$ cat config.mk
export PLATFORM = asap7
export DESIGN_NAME = servo_ramp_ctrl
export DESIGN_NICKNAME = d
export VERILOG_FILES = /design/src/rtl/servo_ramp_ctrl.sv
export SDC_FILE = /design/constraint.sdc
export NUM_CORES = 1
export LEC_CHECK = 0
export ABC_AREA = 1
export BUFFER_PORTS_ARGS = -buffer_cell BUFx2_ASAP7_75t_R
export CAP_MARGIN = 25
export CORE_MARGIN = 1
export CORE_UTILIZATION = 46
export CORNER = BC
export DETAILED_ROUTE_END_ITERATION = 8
export PLACE_DENSITY = 0.67
export SETUP_SLACK_MARGIN = 50.0
export SLEW_MARGIN = 10
export SYNTH_ARGS = -nofsm -noshare
export SYNTH_HDL_FRONTEND = slang
export SYNTH_SLANG_ARGS = --single-unit
export TNS_END_PERCENT = 5
$ cat constraint.sdc
# times in ps, capacitances in fF
create_clock -name clk50Mhz -period 1805 [get_ports clk50Mhz]
set_clock_uncertainty 20 [all_clocks]
set_input_delay 361 -clock clk50Mhz [delete_from_list [all_inputs] [get_ports clk50Mhz]]
set_output_delay 361 -clock clk50Mhz [all_outputs]
set_load 1 [all_outputs]
$ cat src/rtl/servo_ramp_ctrl.sv
// -----------------------------------------------------------------------------
// servo_ramp_ctrl
//
// Slew-rate-limited position sequencer feeding a multi-channel hobby-servo PWM
// block. Per-channel target/step commands arrive over a valid/ready handshake.
// Once per PWM frame a sweep walks every channel, one per clock, using a single
// shared subtract/compare/add datapath. Each sweep moves a channel's position
// toward its target by at most its step. A step of 0 jumps straight to target.
//
// Ports
//   clk50Mhz    in   1            system clock
//   rstn        in   1            asynchronous active-low reset
//   cmdValid    in   1            command present
//   cmdReady    out  1            command accepted when cmdValid && cmdReady
//   cmdIdx      in   IDX_W        target channel (>= NUM: consumed, ignored)
//   cmdPos      in   WIDTH        target position
//   cmdStep     in   WIDTH        max change per frame, 0 = jump
//   posArray    out  WIDTH*NUM    current positions, channel j at [WIDTH*j +: WIDTH]
//   atTarget    out  NUM          per-channel position == target
//   frameStart  out  1            one-cycle pulse on the first sweep cycle
// -----------------------------------------------------------------------------
module servo_ramp_ctrl #(
  parameter int WIDTH      = 16,
  parameter int NUM        = 4,
  parameter int IDX_W      = 2,
  parameter int FRAME_BITS = 20
) (
  input  logic                 clk50Mhz,
  input  logic                 rstn,
  input  logic                 cmdValid,
  output logic                 cmdReady,
  input  logic [IDX_W-1:0]     cmdIdx,
  input  logic [WIDTH-1:0]     cmdPos,
  input  logic [WIDTH-1:0]     cmdStep,
  output logic [WIDTH*NUM-1:0] posArray,
  output logic [NUM-1:0]       atTarget,
  output logic                 frameStart
);

  // Sweep index only has to count 0..NUM-1.
  localparam int SW = (NUM > 1) ? $clog2(NUM) : 1;
  localparam logic [WIDTH-1:0] CENTRE = {1'b1, {(WIDTH-1){1'b0}}};

  typedef enum logic {
    S_IDLE   = 1'b0,
    S_UPDATE = 1'b1
  } state_t;

  // ---------------------------------------------------------------------------
  // Registers
  // ---------------------------------------------------------------------------
  logic [FRAME_BITS-1:0] r_frame_cnt;
  state_t                r_state;
  logic [SW-1:0]         r_idx;
  logic                  r_frame_start;
  logic [WIDTH-1:0]      r_pos    [NUM];
  logic [WIDTH-1:0]      r_target [NUM];
  logic [WIDTH-1:0]      r_step   [NUM];
  logic [NUM-1:0]        r_at_target;

  // ---------------------------------------------------------------------------
  // Wires
  // ---------------------------------------------------------------------------
  logic             w_tick;
  state_t           w_state_next;
  logic [SW-1:0]    w_idx_next;
  logic             w_frame_start_next;
  logic             w_cmd_ready;
  logic             w_accept;
  logic             w_sweep;
  logic [WIDTH-1:0] w_cur_pos;
  logic [WIDTH-1:0] w_cur_tgt;
  logic [WIDTH-1:0] w_cur_step;
  logic             w_up;
  logic [WIDTH:0]   w_diff;
  logic             w_jump;
  logic [WIDTH-1:0] w_new_pos;

  // ---------------------------------------------------------------------------
  // Frame counter: free-running, tick on the all-ones count (PWM wrap point).
  // ---------------------------------------------------------------------------
  // NOTE: clocked state is always written with non-blocking assignments so every
  // register samples pre-edge values, independent of block ordering.
  always_ff @(posedge clk50Mhz or negedge rstn) begin
    if (!rstn) begin
      r_frame_cnt <= '0;
    end else begin
      r_frame_cnt <= r_frame_cnt + 1'b1;
    end
  end

  assign w_tick = &r_frame_cnt;

  // ---------------------------------------------------------------------------
  // Sweep FSM: state register
  // ---------------------------------------------------------------------------
  always_ff @(posedge clk50Mhz or negedge rstn) begin
    if (!rstn) begin
      r_state       <= S_IDLE;
      r_idx         <= '0;
      r_frame_start <= 1'b0;
    end else begin
      r_state       <= w_state_next;
      r_idx         <= w_idx_next;
      r_frame_start <= w_frame_start_next;
    end
  end

  // ---------------------------------------------------------------------------
  // Sweep FSM: next state and outputs
  // ---------------------------------------------------------------------------
  // NOTE: every signal driven here gets a default first, so no path through the
  // case leaves a value unassigned and no latch is inferred.
  always_comb begin
    w_state_next       = r_state;
    w_idx_next         = r_idx;
    w_frame_start_next = 1'b0;
    w_cmd_ready        = 1'b0;
    unique case (r_state)
      S_IDLE: begin
        // Refuse commands on the tick cycle so none lands while a sweep starts.
        w_cmd_ready = !w_tick;
        if (w_tick) begin
          w_state_next       = S_UPDATE;
          w_idx_next         = '0;
          w_frame_start_next = 1'b1;
        end
      end
      S_UPDATE: begin
        if (r_idx == SW'(NUM - 1)) begin
          w_state_next = S_IDLE;
          w_idx_next   = '0;
        end else begin
          w_idx_next = r_idx + 1'b1;
        end
      end
      default: begin
        w_state_next = S_IDLE;
        w_idx_next   = '0;
      end
    endcase
  end

  assign w_accept = cmdValid && w_cmd_ready;
  assign w_sweep  = (r_state == S_UPDATE);

  // ---------------------------------------------------------------------------
  // Shared datapath: select the channel under sweep, then apply the slew rule.
  // ---------------------------------------------------------------------------
  always_comb begin
    w_cur_pos  = '0;
    w_cur_tgt  = '0;
    w_cur_step = '0;
    for (int j = 0; j < NUM; j++) begin
      if (r_idx == SW'(j)) begin
        w_cur_pos  = r_pos[j];
        w_cur_tgt  = r_target[j];
        w_cur_step = r_step[j];
      end
    end
  end

  // Distance is taken one bit wider so the subtraction can never wrap. When the
  // distance exceeds the step, pos +/- step stays strictly between pos and
  // target, so the narrower result cannot overflow either.
  assign w_up      = (w_cur_tgt > w_cur_pos);
  assign w_diff    = w_up ? ({1'b0, w_cur_tgt} - {1'b0, w_cur_pos})
                          : ({1'b0, w_cur_pos} - {1'b0, w_cur_tgt});
  assign w_jump    = (w_cur_step == '0) || (w_diff <= {1'b0, w_cur_step});
  assign w_new_pos = w_jump ? w_cur_tgt
                   : (w_up ? (w_cur_pos + w_cur_step) : (w_cur_pos - w_cur_step));

  // ---------------------------------------------------------------------------
  // Per-channel state. Commands are only taken in IDLE and sweeps only run in
  // UPDATE, so the two write paths never collide on the same cycle.
  // ---------------------------------------------------------------------------
  // NOTE: these small register arrays are reset explicitly because the centred
  // power-up position is functional behaviour; a large RAM would not be.
  always_ff @(posedge clk50Mhz or negedge rstn) begin
    if (!rstn) begin
      for (int j = 0; j < NUM; j++) begin
        r_pos[j]    <= CENTRE;
        r_target[j] <= CENTRE;
        r_step[j]   <= '0;
      end
      r_at_target <= '1;
    end else begin
      for (int j = 0; j < NUM; j++) begin
        // An out-of-range cmdIdx matches no channel: consumed, no effect.
        if (w_accept && (cmdIdx == IDX_W'(j))) begin
          r_target[j]    <= cmdPos;
          r_step[j]      <= cmdStep;
          r_at_target[j] <= (r_pos[j] == cmdPos);
        end else if (w_sweep && (r_idx == SW'(j))) begin
          r_pos[j]       <= w_new_pos;
          r_at_target[j] <= (w_new_pos == w_cur_tgt);
        end
      end
    end
  end

  // ---------------------------------------------------------------------------
  // Outputs
  // ---------------------------------------------------------------------------
  for (genvar g = 0; g < NUM; g++) begin : g_pos_out
    assign posArray[WIDTH*g +: WIDTH] = r_pos[g];
  end

  assign atTarget   = r_at_target;
  assign frameStart = r_frame_start;
  assign cmdReady   = w_cmd_ready;

endmodule
==> results of run 1 <==
-- power by group through the flow --
| stage | Clock (uW) | Sequential, uW | Combinational (uW) |
|---|---|---|---|
| floorplan | 0 | 169 | 258 |
| global placement | 0 | 170 | 291 |
| detailed placement | 0 | 170 | 293 |
| CTS | 139 | 167 | 294 |
| global route | 144 | 168 | 308 |
| finish | 139 | 167 | 296 |
-- metal layers --
| layer | global-route usage | vias to the layer above | part of all wire |
|---|---|---|---|
| M1 | - | 6866 | - |
| M2 | 0.268 | 10600 | 0.35 |
| M3 | 0.256 | 1175 | 0.52 |
| M4 | 0.0218 | 143 | 0.11 |
| M5 | 0.0160 | 0 | 0.019 |
| M6 | 0 | 0 | 0 |
| M7 | 0 | - | 0 |
-- through the flow --
step	area (um^2)	util
floorplan	269	-
global placement	274	0.493
detailed placement	275	0.494
CTS	280	0.503
global route	280	0.503
finish	280	0.503
-- sequential cells by signal, indices dropped and copies added, names as in the netlist --
| register | cells |
|---|---|
| atTarget | 4 |
| frameStart | 1 |
| posArray | 64 |
| r_frame_cnt | 20 |
| r_idx | 2 |
| r_state | 1 |
| r_step | 64 |
| r_target | 64 |
-- cell families (layout without fill, tap and decap cells) --
| family | Yosys count | count (layout) | share of synthesized area |
|---|---|---|---|
| AND/OR/NAND/NOR | 696 | 696 | 0.261 |
| buffers and inverters | 432 | 468 | 0.0905 |
| other | 1 | 220 | 0.000168 |
| XOR/XNOR | 142 | 142 | 0.0877 |
| adder cells (fa/ha/maj) | 5 | 5 | 0.00365 |
| flip-flops | 220 | 220 | 0.321 |
| AO/OA/AOI/OAI | 573 | 573 | 0.236 |
-- how the worst max path moves through the flow --
stage | from | to | cells past startpoint
3_3_place_gp | r_idx[0]$_DFFE_PN0P_ | atTarget[0]$_DFFE_PN1P_ | 31
5_1_grt | r_idx[0]$_DFFE_PN0P_ | atTarget[2]$_DFFE_PN1P_ | 33
3_5_place_dp | r_idx[0]$_DFFE_PN0P_ | atTarget[1]$_DFFE_PN1P_ | 31
4_1_cts | r_idx[0]$_DFFE_PN0P_ | atTarget[2]$_DFFE_PN1P_ | 31
2_1_floorplan | r_frame_cnt[0]$_DFF_PN0_ | cmdReady | 20
6_report | r_idx[0]$_DFFE_PN0P_ | atTarget[2]$_DFFE_PN1P_ | 32
-- cell type report --
cell class,count,area (um^2)
well taps,174,5.07
clock inverters,3,0.539
tie cells,220,9.62
flip-flops and latches,220,83.4
inverters,333,14.9
multi-input cells,1416,153
clock buffers,17,4.55
fillers,2885,277
repair buffers,115,9.24
-- layout by cell type (no fill, tap or decap), types with 15 or more instances in the layout --
master	Yosys	layout
OA21x2_ASAP7_75t_R	70	70
AOI22x1_ASAP7_75t_R	24	24
AO21x1_ASAP7_75t_R	220	220
AND3x1_ASAP7_75t_R	51	51
AO22x1_ASAP7_75t_R	19	19
NOR2x1_ASAP7_75t_R	287	287
NAND2x1_ASAP7_75t_R	201	199
OR4x1_ASAP7_75t_R	15	15
XOR2x2_ASAP7_75t_R	84	84
XNOR2x2_ASAP7_75t_R	58	58
INVx1_ASAP7_75t_R	316	316
DFFASRHQNx1_ASAP7_75t_R	220	220
NAND3x1_ASAP7_75t_R	44	44
BUFx2_ASAP7_75t_R	75	105
NAND2x2_ASAP7_75t_R	15	17
OAI21x1_ASAP7_75t_R	103	103
OAI22x1_ASAP7_75t_R	17	17
NOR3x1_ASAP7_75t_R	22	22
TIEHIx1_ASAP7_75t_R	1	220
AND2x2_ASAP7_75t_R	38	38
AOI21x1_ASAP7_75t_R	106	106
==> impl_results.md, run 1 <==
- Critical-path top delay cell: NOR2x1_ASAP7_75t_R
- Remaining number of nets flagged by the antenna check after routing: 0
- Crit Path Category: reg2reg
- Number of distinct library cells after synthesis: 41
- Synth warn: 1
- Setup repair after global routing missed its margin: no
- Crit-path leading delay family: simple AND/OR/NAND/NOR gates
- Per-cell via count in the routed design: roughly 7.5
- Required time of the critical path: 1832 ps
- Worst slew pin tran: 282 ps
- Clock H-tree levels: 1
- Setup crit end kind: flop
- Inserted Clock Buffers: 13
- Sequential cell area fraction in the yosys report: 0.321
- Predominant post-synthesis flop cell: DFFASRHQNx1_ASAP7_75t_R
- Total wirelength of the detailed-routed design: ~6.5 mm
- Net switching power figure: 265 uW
- Worst hold slack: 15.9 ps
- Worst Setup Start Kind: flop
- Synth-to-layout area growth: 7.90%
- TritonCTS clock tree: done
- First-pass GRT wire length: around 9.7 mm
- Final count of negative-setup-slack endpoints: 0
- Gate power share: 0.492
- Post-DR wirelength/cell: around 2.6 um
- Share of total power in sequential cells: 0.277
- Vias in the first global route: 16.8k
- Post-route clock period utilization: 0.526
- Post-Syn Area: 260 um^2
- Bufs on Longest Clock Path: 3
- Final net count: 2360
- Register clock-pin slew on the reported worst setup and hold paths: between 15 and 20 ps
- Post-cts resize count: 0
- Post-route DRC: 0
- Final worst-path setup slack: 855 ps
- Ranking of synthesized cells by area: DFFASRHQNx1_ASAP7_75t_R 32%, NOR2x1_ASAP7_75t_R 9.7%, AO21x1_ASAP7_75t_R 7.4%
- Master cell of the clock root buffer: BUFx8_ASAP7_75t_R
- R2r startpoint: r_idx[0]$_DFFE_PN0P_
- Initial Utilization: 0.467
- Worst Path Buf+Inv: 8
- M3 wire length: 3.42 mm
- Post CTS Setup Buffer Count: 0
- Post-route insts no fill: 2498
- Share of layout cells above drive strength 1: 0.189
- Sw Share: 0.441
- Cell depth of the worst hold path: 0
- Internal portion of total power: roughly 340 uW
- Setup slack of the worst register-to-register path: 855 ps
- Cell type contributing the most total cell area after synthesis: DFFASRHQNx1_ASAP7_75t_R
- Min Tclk post-route: 950 ps
- Commonest cells post-synth: 316 x INVx1_ASAP7_75t_R, 287 x NOR2x1_ASAP7_75t_R, 220 x AO21x1_ASAP7_75t_R, 220 x DFFASRHQNx1_ASAP7_75t_R, 201 x NAND2x1_ASAP7_75t_R
- Top-count cell post-synth: INVx1_ASAP7_75t_R
- Post-Place Cells: between 2k and 2.5k
- Critical Path AT: 977 ps
- Relative slew margins: 0.119
- Worst hold endpoint: r_frame_cnt[0]$_DFF_PN0_
- Die Height: 25.8 um
- Total Routing Usage GR: 0.116
- Detailed placement HPWL: 5.01 mm
- Number of cells on the worst reg-to-reg path: 32
- Total via count in the routed design: 18.8k
- # rows: 87
- Endpoint of the lowest-slack register-to-register path: atTarget[2]$_DFFE_PN1P_
- Iter 0 DRT Violations: 339
- Antenna fix cells: 0
- Syn avg cell area: around 0.13 um^2
- Power per cell area: 2150 nW/um^2
- Maximum ir drop on the vdd rail: 0.842 mV
- Sum Neg Setup Slack: 0 ps
- Synthesized instance count: 2069
- Start point of the worst min-delay path: r_frame_cnt[0]$_DFF_PN0_
- Length of routed M4 wiring: 695 um
- Clock power frac: 0.231
- Post-synth top area share: 0.321
- Share of synthesized registers carrying an async set or reset: 1.00
- Final-report max-slew violation count: 0
- Detailed Routing Iterations Pass 1: 6
- Total power after layout: about 600 uW
- M2 WL: 2.28 mm
- Pre-CTS WS: between 800 and 900 ps
- Largest driver fanout on the critical path: 42
- Number of primary I/O pins: roughly 110
- Buffers added on ports: around 110
- Die Footprint: ~660 um^2
- Insertion delay to the later sink of the worst-skew pair: 66 ps
- Clock tree sinks: 220
- Result of the run: finished, final reports clean
- Max-capacitance violation count: 0
- Total count of hold-check failures in the final report: 0
- Highest cell delay on the worst timing path: 103 ps
- Cell mode on critical path: NOR2x1_ASAP7_75t_R
- CTS Hold Buffers Added: 0
- Core outline area: 557 um^2
- X dimension of the die: 25.8 um
- Yosys reg bits: 220
- Largest net degree at the start of global routing: 97
- Max Freq: roughly 1100 MHz
- Class of the tightest hold or removal check: reg2reg
- Total congestion overflow after global routing: 0
- Final weighted congestion of routability-driven global placement: roughly 0.62
- Leakage power figure: ~0.15 uW
Power figures use the tool's default switching activity.
==> run 2, diff against run 1 <==
- clock period: 1805 -> 920 ps (I/O delays scaled with it)
==> impl_results.md, run 2 (synthesized netlist as in run 1, its figures left out) <==
- Detailed placement HPWL: 5.10 mm
- Source of the critical timing path: r_idx[0]$_DFFE_PN0P_
- Per-cell via count in the routed design: 7.59
- Post CTS Setup Buffer Count: 0
- Core outline area: 557 um^2
- Setup repair after global routing missed its margin: no
- Min Tclk post-route: around 840 ps
- Share of total power in sequential cells: 0.277
- Leakage power figure: roughly 0.15 uW
- Bufs on Longest Clock Path: 3
- Buffers added on ports: 106
- Clock power frac: 0.230
- Post-cts resize count: 0
- Sum Neg Setup Slack: 0 ps
- Vias in the first global route: approximately 17k
- Sw Share: 0.442
- Gate power share: 0.493
- Total congestion overflow after global routing: 0
- Crit Path Category: reg2reg
- Max Freq: 1190 MHz
- Sequential Area: 83.4 um^2
- Total wirelength of the detailed-routed design: ~6.6 mm
- Remaining number of nets flagged by the antenna check after routing: 0
- Worst Setup Start Kind: flop
- Result of the run: finished, final reports clean
- Share of layout cells above drive strength 1: 0.192
- TritonCTS clock tree: done
- Number of primary I/O pins: 107
- Detailed Routing Iterations Pass 1: 4
- Final count of negative-setup-slack endpoints: 0
- Pre-CTS WS: around 80 ps
- Initial Utilization: 0.467
- Final weighted congestion of routability-driven global placement: 0.632
- Internal portion of total power: 659 uW
- Max-capacitance violation count: 0
- Critical Path AT: between 800 and 900 ps
- Final design utilization: 0.503
- M3 wire length: 3.36 mm
- Maximum ir drop on the vdd rail: between 1.5 and 2 mV
- Total count of hold-check failures in the final report: 0
- Insertion delay to the later sink of the worst-skew pair: between 60 and 70 ps
- Highest cell delay on the worst timing path: 90 ps
- Largest driver fanout on the critical path: 42
- Clock tree sinks: 220
- Required time of the critical path: 949 ps
- Start point of the worst min-delay path: r_frame_cnt[0]$_DFF_PN0_
- Footprint of the multi-input gates: 153 um^2
- Relative slew margins: 0.113
- Total via count in the routed design: between 15k and 20k
- Iter 0 DRT Violations: approximately 350
- First-pass GRT wire length: 9.81 mm
- Largest net degree at the start of global routing: 96
- M2 WL: 2.35 mm
- Worst slew pin tran: 284 ps
- Post-DR wirelength/cell: between 2 and 3 um
- Synth-to-layout area growth: 7.89%
- Master cell of the clock root buffer: BUFx8_ASAP7_75t_R
- Length of routed M4 wiring: about 700 um
- Power per cell area: between 4000 and 5000 nW/um^2
- Register clock-pin slew on the reported worst setup and hold paths: around 16 ps
- Final-report max-slew violation count: 0
- Setup crit end kind: flop
- Final net count: 2365
- Critical-path top delay cell: DFFASRHQNx1_ASAP7_75t_R
- Most frequent standard cell in the layout excluding fill and tap cells: INVx1_ASAP7_75t_R
- Commonest non-fill, non-tap cells in the layout: 316 x INVx1_ASAP7_75t_R, 286 x NOR2x1_ASAP7_75t_R, 220 x AO21x1_ASAP7_75t_R, 220 x DFFASRHQNx1_ASAP7_75t_R, 220 x TIEHIx1_ASAP7_75t_R
- Die Footprint: roughly 660 um^2
- Inserted Clock Buffers: 13
- Net switching power figure: about 520 uW
- Fillers: 2916
- Total power after layout: 1180 uW
- Class of the tightest hold or removal check: reg2reg
- Clock H-tree levels: 1
- CTS Hold Buffers Added: 0
- # rows: 87
- Total Routing Usage GR: 0.117
- Final worst-path setup slack: between 80 and 90 ps
- Post-route clock period utilization: 0.911
- X dimension of the die: 25.8 um
- Die Height: 25.8 um
- Post-route DRC: 0
- R2r startpoint: r_idx[0]$_DFFE_PN0P_
- Antenna fix cells: 0
run 2: changes by cell type in the layout (fill, tap and decap cells not counted), moves of 2 or more:
| cell | previous run | this run |
|---|---|---|
| BUFx16f_ASAP7_75t_R | 12 | 10 |
| BUFx3_ASAP7_75t_R | 5 | 9 |
| NOR2x2_ASAP7_75t_R | 9 | 11 |
| INVx3_ASAP7_75t_R | 5 | 7 |
run 2: worst max-delay path, delay by kind of cell (launching register included):
family	cells	cell delay [ps]
AO/OA/AOI/OAI	9	168
flip-flops	1	90
XOR/XNOR	1	39
buffers and inverters	4	124
AND/OR/NAND/NOR	14	319
run 2: power groups by stage:
stage                     clock, uW  sequential [uW]  combinational (uW)
final                           271              327                 581
after global routing            281              329                 603
after CTS                       272              328                 576
after detailed placement          0              334                 573
after global placement            0              333                 570
after floorplan                   0              331                 505
run 2: cell type report:
class | instances | area share
Multi-Input combinational cell | 1418 | 0.547
Sequential cell | 220 | 0.298
Inverter | 333 | 0.0532
Tie cell | 220 | 0.0343
Timing Repair Buffer | 118 | 0.0325
Tap cell | 174 | 0.0181
Clock buffer | 18 | 0.0163
Clock inverter | 4 | 0.00130
run 2: metal layers:
| layer | vias up | share of wire | GRT usage |
|---|---|---|---|
| M1 | 6881 | - | - |
| M2 | 10700 | 0.36 | 0.277 |
| M3 | 1335 | 0.51 | 0.250 |
| M4 | 140 | 0.11 | 0.0217 |
| M5 | 0 | 0.022 | 0.0177 |
| M6 | 0 | 0 | 0 |
| M7 | - | 0 | 0 |
run 2: worst paths after layout:
kind                       slack, ps                  endpoint  cells after the start
hold / removal                    16  r_frame_cnt[0]$_DFF_PN0_                      0
hold reg to reg                   16  r_frame_cnt[0]$_DFF_PN0_                      0
setup reg to reg                  82   atTarget[2]$_DFFE_PN1P_                     28
max in group asynchronous        628  posArray[31]$_DFFE_PN1P_                      1
min in group asynchronous        109  r_frame_cnt[7]$_DFF_PN0_                      1
setup / recovery                  82   atTarget[2]$_DFFE_PN1P_                     28
run 2: stage by stage:
step                      cell area (um^2)  cells  hold WS [ps]
final                                  280   2505          16.0
after global routing                   280   2505          17.9
after CTS                              280   2502          16.5
after detailed placement               275   2480          17.7
after global placement                 275   2480          16.7
after floorplan                        269   2288          15.1
==> run 3, diff against run 2 <==
- CORE_ASPECT_RATIO: default -> 1.5
- GPL_TIMING_DRIVEN: default -> 0
==> impl_results.md, run 3 (synthesized netlist as in run 1, its figures left out) <==
- Result of the run: finished, final reports clean
- Master cell of the clock root buffer: BUFx8_ASAP7_75t_R
- Total wirelength of the detailed-routed design: 7.25 mm
- Synth-to-layout area growth: 10.8%
- Register clock-pin slew on the reported worst setup and hold paths: 17 ps
- Clock tree sinks: 220
- Inserted Clock Buffers: 12
- Total count of hold-check failures in the final report: 0
- Core outline area: about 560 um^2
- First-pass GRT wire length: 10.5 mm
- Post-cts resize count: 0
- Total via count in the routed design: 19.4k
- Endpoint of the lowest-slack register-to-register path: atTarget[0]$_DFFE_PN1P_
- Pre-CTS WS: just over 200 ps
- Setup crit end kind: flop
- Crit Path Category: reg2reg
- Final net count: ~2.4k
- Total congestion overflow after global routing: 0
- Setup slack of the worst register-to-register path: 188 ps
- Critical-path top delay cell: DFFASRHQNx1_ASAP7_75t_R
- Detailed placement HPWL: 5.86 mm
- Total Routing Usage GR: 0.129
- M3 wire length: 4.04 mm
- Fillers: 3001
- Final weighted congestion of routability-driven global placement: 0.620
- CTS Hold Buffers Added: 0
- Footprint of the multi-input gates: 153 um^2
- Largest net degree at the start of global routing: 85
- Post-route clock period utilization: 0.796
- Number of primary I/O pins: about 110
- Source of the critical timing path: r_idx[1]$_DFFE_PN0P_
- Initial Utilization: 0.465
- Worst hold slack: 16.1 ps
- Final worst-path setup slack: 188 ps
- Iter 0 DRT Violations: 285
- Commonest non-fill, non-tap cells in the layout: 316 x INVx1_ASAP7_75t_R, 287 x NOR2x1_ASAP7_75t_R, 220 x AO21x1_ASAP7_75t_R, 220 x DFFASRHQNx1_ASAP7_75t_R, 220 x TIEHIx1_ASAP7_75t_R
- Length of routed M4 wiring: 711 um
- Required time of the critical path: 955 ps
- Final design utilization: 0.515
- Max Freq: 1370 MHz
- Detailed Routing Iterations Pass 1: 7
- Class of the tightest hold or removal check: reg2reg
- Maximum ir drop on the vdd rail: 1.69 mV
- Clock H-tree levels: 1
- Buffers added on ports: 90
- Post CTS Setup Buffer Count: 0
- Post-route DRC: 0
- Insertion delay to the later sink of the worst-skew pair: 65 ps
- Die Height: 31.1 um
- Max-capacitance violation count: 0
- M2 WL: 2.28 mm
- X dimension of the die: 21.4 um
- Worst setup path endpoint: atTarget[0]$_DFFE_PN1P_
- Most frequent standard cell in the layout excluding fill and tap cells: INVx1_ASAP7_75t_R
- Worst Setup Start Kind: flop
- Number of cells on the worst reg-to-reg path: 30
- Setup repair after global routing missed its margin: no
- R2r startpoint: r_idx[1]$_DFFE_PN0P_
- # rows: 107
- Sum Neg Setup Slack: 0 ps
- Remaining number of nets flagged by the antenna check after routing: 0
- Final-report max-slew violation count: 0
- Critical Path AT: 767 ps
- Worst slew pin tran: between 150 and 200 ps
- Per-cell via count in the routed design: 7.41
- Highest cell delay on the worst timing path: 43 ps
- Power per cell area: 4140 nW/um^2
- TritonCTS clock tree: done
- Bufs on Longest Clock Path: 3
- Die Footprint: 666 um^2
- Vias in the first global route: 17.6k
- Post-DR wirelength/cell: between 2 and 3 um
- Antenna fix cells: 0
- Leakage power figure: between 0.15 and 0.2 uW
- Min Tclk post-route: 732 ps
- Largest driver fanout on the critical path: 10
- Final count of negative-setup-slack endpoints: 0
- Share of layout cells above drive strength 1: 0.214
- Relative slew margins: 0.414
- Sequential Area: between 80 and 90 um^2
==> run 3: how the worst min path moves through the flow <==
stage	startpoint	end	slack [ps]	cells past startpoint
floorplan	r_frame_cnt[0]$_DFF_PN0_	r_frame_cnt[0]$_DFF_PN0_	15	0
global placement	r_frame_cnt[0]$_DFF_PN0_	r_frame_cnt[0]$_DFF_PN0_	17	0
detailed placement	r_frame_cnt[0]$_DFF_PN0_	r_frame_cnt[0]$_DFF_PN0_	17	0
CTS	r_frame_cnt[0]$_DFF_PN0_	r_frame_cnt[0]$_DFF_PN0_	16	0
global route	r_frame_cnt[0]$_DFF_PN0_	r_frame_cnt[0]$_DFF_PN0_	16	0
finish	r_frame_cnt[0]$_DFF_PN0_	r_frame_cnt[0]$_DFF_PN0_	16	0
==> run 3: critical path: cells and delay by family, from the launching register on <==
| kind | cells | cell delay [ps] |
|---|---|---|
| AND/OR/NAND/NOR | 13 | 260 |
| buffers and inverters | 7 | 156 |
| AO/OA/AOI/OAI | 6 | 114 |
| XOR/XNOR | 2 | 57 |
| adder cells (fa/ha/maj) | 2 | 43 |
| flip-flops | 1 | 43 |
==> run 3: report_power, final <==
group          total, uW  internal, uW  switching (uW)  leakage (uW)
Clock                269           137             132       0.00468
Combinational        597           218             379         0.132
Sequential           327           306            20.6        0.0242
Total               1190           661             531         0.161
==> run 3: final cells by class <==
| cell class | instances | share of cell area |
|---|---|---|
| Multi-Input combinational cell | 1416 | 0.531 |
| Sequential cell | 220 | 0.290 |
| Inverter | 333 | 0.0518 |
| Tie cell | 220 | 0.0334 |
| Buffer | 99 | 0.0298 |
| Timing Repair Buffer | 92 | 0.0252 |
| Tap cell | 214 | 0.0217 |
| Clock buffer | 16 | 0.0152 |
| Clock inverter | 4 | 0.00208 |
==> run 3: stage by stage <==
step	power (uW)	cells	instance area (um^2)
2_1_floorplan	836	2288	269
3_3_place_gp	920	2592	282
3_5_place_dp	923	2594	283
4_1_cts	1190	2614	288
5_1_grt	1220	2614	288
6_report	1190	2614	288
==> run 3: metal layers <==
layer | vias up | part of all wire | global-route usage
M7 | - | 0.00028 | 0.000503
M6 | 2 | 0 | 0
M5 | 2 | 0.030 | 0.0271
M4 | 132 | 0.098 | 0.0212
M3 | 1289 | 0.56 | 0.307
M2 | 10900 | 0.31 | 0.265
M1 | 7017 | - | -
